## config.mk

```make
export PLATFORM = ihp-sg13g2
export DESIGN_NAME = lsm_sequencer
export DESIGN_NICKNAME = d
export VERILOG_FILES = /design/src/rtl/lsm_sequencer.sv
export SDC_FILE = /design/constraint.sdc
export NUM_CORES = 1
export LEC_CHECK = 0
export BUFFER_PORTS_ARGS = -buffer_cell sg13g2_buf_4
export CORE_MARGIN = 30
export CORE_UTILIZATION = 54
export DETAILED_ROUTE_END_ITERATION = 8
export PLACE_DENSITY = 0.95
export SYNTH_ARGS = -nofsm -noshare
export SYNTH_HDL_FRONTEND = slang
export SYNTH_SLANG_ARGS = --single-unit
```

## constraint.sdc

```tcl
create_clock -name CLK -period 4.8 [get_ports CLK]
set_clock_uncertainty 0.05 [all_clocks]
set_input_delay 0.24 -clock CLK [delete_from_list [all_inputs] [get_ports CLK]]
set_output_delay 0.24 -clock CLK [all_outputs]
set_load 0.1 [all_outputs]
```

## src/rtl/lsm_sequencer.sv

```systemverilog
// lsm_sequencer: load/store-multiple register-list sequencer.
// Holds the LDM/STM register list, presents the lowest pending register,
// retires registers lowest-first, and derives start / write-back offsets
// from the latched P/U bits.
// Optional build macro: LSM_EMPTY_R15_EN -- an empty list loads R15 only
// with a count of 16 (ARMv4 empty-list behaviour).
module lsm_sequencer #(
    parameter int unsigned LIST_W = 16,
    parameter int unsigned OFS_W  = 32
) (
    input  logic             CLK,
    input  logic             CLR_N,
    input  logic [31:0]      IR,
    input  logic             LSM_EN,
    input  logic [2:0]       LSM_IN,
    output logic             LSM_DETECT,
    output logic             LSM_END,
    output logic [3:0]       REG_NUM,
    output logic [4:0]       COUNT,
    output logic [OFS_W-1:0] START_OFS,
    output logic [OFS_W-1:0] WB_OFS
);

    localparam int unsigned CNT_W = 5;

    localparam logic [2:0] CMD_LOAD  = 3'd1;
    localparam logic [2:0] CMD_NEXT  = 3'd2;
    localparam logic [2:0] CMD_CLEAR = 3'd3;

    logic [LIST_W-1:0] pending_q, pending_d;
    logic [CNT_W-1:0]  count_q, count_d;
    logic              p_q, p_d;
    logic              u_q, u_d;

    logic [LIST_W-1:0] ir_list;
    logic [CNT_W-1:0]  ir_list_cnt;
    logic [LIST_W-1:0] pending_drop;
    logic [OFS_W-1:0]  ofs_4n;
    logic [OFS_W-1:0]  ofs_four;
    logic              unused_ir;

    assign ir_list   = IR[LIST_W-1:0];
    assign unused_ir = ^{IR[31:25], IR[22:LIST_W]};

    // Pending list with its lowest set bit retired (zero stays zero)
    assign pending_drop = pending_q & (pending_q - LIST_W'(1));

    // Population count of the incoming register list
    always_comb begin
        ir_list_cnt = '0;
        for (int i = 0; i < int'(LIST_W); i++) begin
            ir_list_cnt = ir_list_cnt + CNT_W'(ir_list[i]);
        end
    end

    // Command decode: LOAD / NEXT / CLEAR, everything else holds
    always_comb begin
        pending_d = pending_q;
        count_d   = count_q;
        p_d       = p_q;
        u_d       = u_q;
        if (LSM_EN) begin
            case (LSM_IN)
                CMD_LOAD: begin
                    pending_d = ir_list;
                    count_d   = ir_list_cnt;
                    p_d       = IR[24];
                    u_d       = IR[23];
`ifdef LSM_EMPTY_R15_EN
                    if (ir_list == '0) begin
                        pending_d = LIST_W'(1) << (LIST_W - 1);
                        count_d   = CNT_W'(LIST_W);
                    end
`endif
                end
                CMD_NEXT:  pending_d = pending_drop;
                CMD_CLEAR: pending_d = '0;
                default:   ;
            endcase
        end
    end

    // Sequencer state register
    always_ff @(posedge CLK or negedge CLR_N) begin
        if (!CLR_N) begin
            pending_q <= '0;
            count_q   <= '0;
            p_q       <= 1'b0;
            u_q       <= 1'b0;
        end else begin
            pending_q <= pending_d;
            count_q   <= count_d;
            p_q       <= p_d;
            u_q       <= u_d;
        end
    end

    assign LSM_DETECT = |pending_q;
    assign LSM_END    = LSM_DETECT && !(|pending_drop);
    assign COUNT      = count_q;

    // Index of the lowest pending register (0 when nothing pending)
    always_comb begin
        REG_NUM = '0;
        for (int i = int'(LIST_W) - 1; i >= 0; i--) begin
            if (pending_q[i]) begin
                REG_NUM = 4'(i);
            end
        end
    end

    assign ofs_4n   = OFS_W'(count_q) << 2;
    assign ofs_four = OFS_W'(4);

    // Address offsets per addressing mode; an empty transfer moves nothing
    always_comb begin
        START_OFS = '0;
        WB_OFS    = '0;
        if (count_q != '0) begin
            case ({p_q, u_q})
                2'b01: begin START_OFS = '0;                WB_OFS = ofs_4n;      end
                2'b11: begin START_OFS = ofs_four;          WB_OFS = ofs_4n;      end
                2'b00: begin START_OFS = ofs_four - ofs_4n; WB_OFS = '0 - ofs_4n; end
                default: begin START_OFS = '0 - ofs_4n;     WB_OFS = '0 - ofs_4n; end
            endcase
        end
    end

endmodule

```

Word level (Yosys, flattened, before mapping)
Cells that the tools add are included.
- register bits after elaboration: 23
- bits in latches: 0
- bits in writable memories: 0
- bits in read-only memories: 0
- input port bits: 38
- output and inout port bits: 75
- word-level logic and storage cells: 59
- memories kept: 0
- add/subtract/negate cells: 18
- $mul: 0
- divide/modulo/power cells: 0
- magnitude comparators: 0
- equal/unequal tests: 5
- shift-type cells: 0
- multiplexer cells: 21
- bitwise operators: 1
- reduce and logical (&&, ||, !) cells: 10
- operators with widths (cell ; count):
    32-bit two-way mux ; 3
    32-bit case mux with 3 select lines ; 1
    4-bit two-way mux ; 16
    5-bit by 1-bit adder with 5-bit output ; 11
    16-bit case mux with 3 select lines ; 1
    16-bit OR reduction ; 2
    16-bit bitwise AND ; 1
    16-bit by 1-bit subtractor with 16-bit output (second input constant) ; 1
    1-bit by 7-bit subtractor with 8-bit output (first input constant) ; 1
    3-bit by 7-bit subtractor with 8-bit output (first input constant) ; 1
    3-bit by 2-bit == test with 1-bit output (second input constant) ; 2
    4-bit by 1-bit adder with 5-bit output ; 1
    5-bit nonzero test ; 1
    3-bit by 1-bit adder with 4-bit output ; 1
    2-bit AND reduction ; 2
    2-bit by 1-bit adder with 3-bit output ; 1
    3-bit by 1-bit == test with 1-bit output (second input constant) ; 1
    3-bit nonzero test ; 1
    1-bit by 1-bit adder with 2-bit output ; 1
    2-bit by 1-bit == test with 1-bit output (second input constant) ; 1
    2-bit == test (second input constant) ; 1
    2-bit zero test ; 1
    2-bit OR reduction ; 1
    1-bit logical AND ; 1
    1-bit zero test ; 1

Depth between registers and ports, before layout
- depth after elaboration: 16
- mapped depth: 10
- depth with buffers taken out: 10

Least setup slack after synthesis
Ideal clock, no wire load.
- kind: register to output
- start point: register count_q[1] (netlist: COUNT[1])
- end point: output port START_OFS[10]
- data arrival time: 2942 ps
- required time: 4510 ps
- slack: 1568 ps
- stages on the path, launching flop included: 6
- path buffers: 1
- path through: dfrbpq_1 nor3_1 and2_1 a21oi_1 and2_1 buf_1
- word-level cells in the longest chain between the ends: 3
- elaborated cells between the ends (all ways): 5
- those cells by class: add/sub: 2; mux: 2; reduce/logical: 1
- ends and longest elaborated chain (element ; line ; RTL):
    from (decl) ; 31 ; logic [CNT_W-1:0] count_q, count_d;
    from (signal assigned) ; 92 ; count_q <= count_d;
    1-bit by 7-bit subtractor with 8-bit output or 3-bit by 7-bit subtractor with 8-bit output (tied branches) ; 124, 123 ;
    32-bit case mux with 3 select lines ; 120 ; case ({p_q, u_q})
    32-bit two-way mux (*) ; 119 ; if (count_q != '0) begin
    to (decl) ; 20 ; output logic [OFS_W-1:0] START_OFS,
Every way passes the cells marked *; elsewhere a longest branch is shown, timed or not.

Worst setup path after layout
- start point: register pending_q[0]
- end point: output port LSM_END
- word-level cells in the longest chain between the ends: 5
- elaborated cells between the ends (all ways): 6
- those cells by class: add/sub: 1; bitwise: 1; reduce/logical: 4
- ends and longest elaborated chain (element ; line ; RTL):
    from (decl) ; 30 ; logic [LIST_W-1:0] pending_q, pending_d;
    from (signal assigned) ; 91 ; pending_q <= pending_d;
    16-bit by 1-bit subtractor with 16-bit output ; 46 ; assign pending_drop = pending_q & (pending_q - LIST_W'(1));
    16-bit bitwise AND ; 46 ;
    16-bit OR reduction ; 99 ; assign LSM_END = LSM_DETECT && !(|pending_drop);
    1-bit zero test ; 99 ;
    1-bit logical AND (*) ; 99 ;
    to (decl) ; 17 ; output logic LSM_END,
Marks and branches as above.

==> results.py <==
metrics = {
    "layout": {
        "area_growth_pct": 29.1,
        "fill_cells": 317,
        "layout_common_cells": "99 x buf_4, 37 x o21ai_1, 33 x inv_1, 25 x xnor2_1, 25 x nor2_1",
        "layout_commonest_cell": "buf_4",
        "nets": 435,
        "final_area_sq_um": 5110,
        "drive_gt1_share_pct": 27.3,
        "fin_cells": 396,
        "diodes": 0,
    },
    "yosys": {
        "ys_warn_count": 1,
        "synth_cell_types": 32,
        "synth-seq-area-share_pct": 28.5,
        "synth.avg_cell_area_sq_um": 11.8,
        "synth_cells": 336,
        "syn-cell-area_sq_um": 3960,
        "ys_seq_elements": 23,
    },
    "critical_path": {
        "cpMaxStageDelayCell": "nand3_1",
        "start_kind": "register",
        "timing.critical_path.depth": 11,
        "reg2reg_setup_slack_ps": 2980,
        "setup.worst_path.end_class": "primary output",
        "crit_buf_inv": 1,
        "critPathKind": "register to primary output",
        "r2r_cells": 10,
        "required_ps": 4510,
        "crit_fanout": 5,
        "cp_data_arrival_time_ps": 2130,
        "crit_chain": "nor2_1 > nand3_1 > or3_1 > nor3_1 > nand2_1 > nor2_1 > a21oi_1 > nor2_1 > a21oi_1 > nor4_1 > buf_4",
        "path_delay_family": "simple AND/OR/NAND/NOR gates",
        "slowest_delay_ps": 240,
        "cpMostUsedCell": "nor2_1",
    },
    "routing": {
        "vias_per_cell": 5.94,
        "drt_wl_total_mm": 10.7,
        "drtPass1Iterations": 5,
        "drt_iter0_drc": 156,
        "wl_per_cell_um": 27.0,
        "drc_errors": 0,
        "ant_nets": 0,
        "via_count": 2354,
    },
    "global_route": {
        "metal4_usage_pct": 0.462,
        "grt_pass1_wl_mm": 15.7,
        "top_usage_layer": "Metal2",
        "antenna_found_initial": 0,
        "grt_use_total_pct": 6.54,
        "grt.overflow.total": 0,
        "grt_max_degree": 9,
        "grt_pass1_vias": 2226,
        "grt_use_metal2_pct": 17.7,
        "metal3_usage_pct": 9.04,
    },
    "timing": {
        "hold_viol_final": 0,
        "tns_ps": 0,
        "period_share_pct": 50.5,
        "setup_violations": 0,
        "period_minus_slack_ps": 2420,
        "rsz0062_at_grt": "no",
        "fanout_violations": 0,
        "fmax_mhz": 413,
        "timing.hold.ws_ps": 155,
        "worst_pin_slew_ps": 417,
        "slew_viol_final": 0,
        "slew_headroom_pct": 83.4,
    },
    "floorplan": {
        "die_area_sq_um": 21200,
        "rows": 22,
        "core-area_sq_um": 7070,
        "start_util_pct": 56.1,
        "num_tap_cells": 0,
        "pin_count": 113,
        "fp.dieH_um": 146,
        "die_w_um": 146,
    },
    "place": {
        "place_hpwl_mm": 9.43,
        "dp.cells": 390,
        "dpl_cell_area_sq_um": 5030,
        "globalplace.congestion": 0.600,
        "portBuffers": 94,
    },
    "cts": {
        "cts-root-buf": "buf_4",
        "path_clk_slew_ps": 50,
        "cts_hold_buf": 0,
        "cts_setup_buffers": 0,
        "htreeDepth": 2,
        "cts_made_buffers": 5,
        "cts_tree": "built",
        "clock_latency_ps": 200,
        "cts_repair_resize_count": 0,
        "clock-sinks": 23,
        "clockBufferDepth": 2,
    },
    "worst_hold_path": {
        "min_delay_path_depth": 3,
        "hold_class": "input port to register",
    },
    "pwr": {
        "p_leak_nw": 165,
        "ir_worst_vdd_uv": 7880,
        "power_density_nw_per_um2": 378,
        "p_total_mw": 1.93,
    },
    "run": {
        "drv_cap": 0,
    },
    "outcome": {
        "status": "finished clean",
    },
}
==> through the flow <==
step | setup WS, ps | util [%]
after CTS | 2400 | 72.4
after floorplan | 1570 | -
after detailed placement | 2630 | 71.3
after global routing | 2180 | 72.4
final | 2380 | 72.4
after global placement | 2690 | 71.3
==> final cells by class <==
type / count / area [sq um] / area share (%)
Multi-Input combinational cell: 219 / 2210 / 43.2
Timing Repair Buffer: 112 / 1500 / 29.2
Sequential cell: 23 / 1130 / 22.0
Inverter: 32 / 174 / 3.41
Clock buffer: 5 / 72.6 / 1.42
Tie cell: 4 / 29.0 / 0.568
Clock inverter: 1 / 5.44 / 0.106
==> worst reg2reg max path: cells and delay by family (launching register included) <==
kind,cells,stage delay [ps]
simple gates,7,1230
buf+inv,1,40
compound gates,2,170
flops,1,220
==> Yosys cell counts, drive strengths merged <==
library cell	n	area [sq um]
or2	6	58.1
nor2	26	192
nand3	7	63.5
o21ai	37	336
a21o	6	79.8
nor4	6	76.2
nor2b	6	54.4
nor3	16	145
and4	1	14.5
a221oi	2	29.0
or3	1	12.7
xnor2	25	363
and2	10	90.7
tielo	1	7.26
buf	61	443
inv	32	174
and3	2	25.4
dfrbpq	23	1130
a21oi	23	214
nand2b	4	36.3
nand2	18	131
nand4	1	10.9
mux2	4	74.4
a22oi	16	174
xor2	2	29.0
==> metal layers <==
metal / vias up / wire (um) / part of all wire [%]
Metal5: - / 35 / 0.33
Metal4: 2 / 468 / 4.4
Metal3: 82 / 4100 / 38
Metal2: 1057 / 6110 / 57
Metal1: 1213 / - / -
==> sequential cells by signal, indices dropped and copies added (netlist names) <==
register	cells
COUNT	5
u_q	1
p_q	1
pending_q	16
==> logic make-up (layout without fill, tap and decap cells) <==
group                     count (synthesis)  after routing  synth area share (%)
xor gates and xnor gates                 27             27                  9.90
AOI/OAI and AO/OA                        84             84                  21.0
muxes                                     4              4                  1.88
and+or+nand+nor                         104            104                  23.0
buffers and inverters                    93            150                  15.6
other                                     1              4                 0.183
DFF                                      23             23                  28.5
==> path summary, 6_finish.rpt <==
kind / startpoint / endpoint
max in group asynchronous: CLR_N / pending_q[1]
hold reg to reg: COUNT[0] / COUNT[0]
setup / recovery: pending_q[0] / LSM_END
min in group asynchronous: CLR_N / pending_q[10]
hold / removal: IR[23] / u_q
setup reg to reg: pending_q[0] / pending_q[15]
==> where the power goes <==
group | switching (mW) | internal, mW
Sequential | 0.0364 | 0.312
Clock | 0.0430 | 0.0391
Combinational | 1.14 | 0.366
No activity file was read; power rests on OpenSTA's default activity.
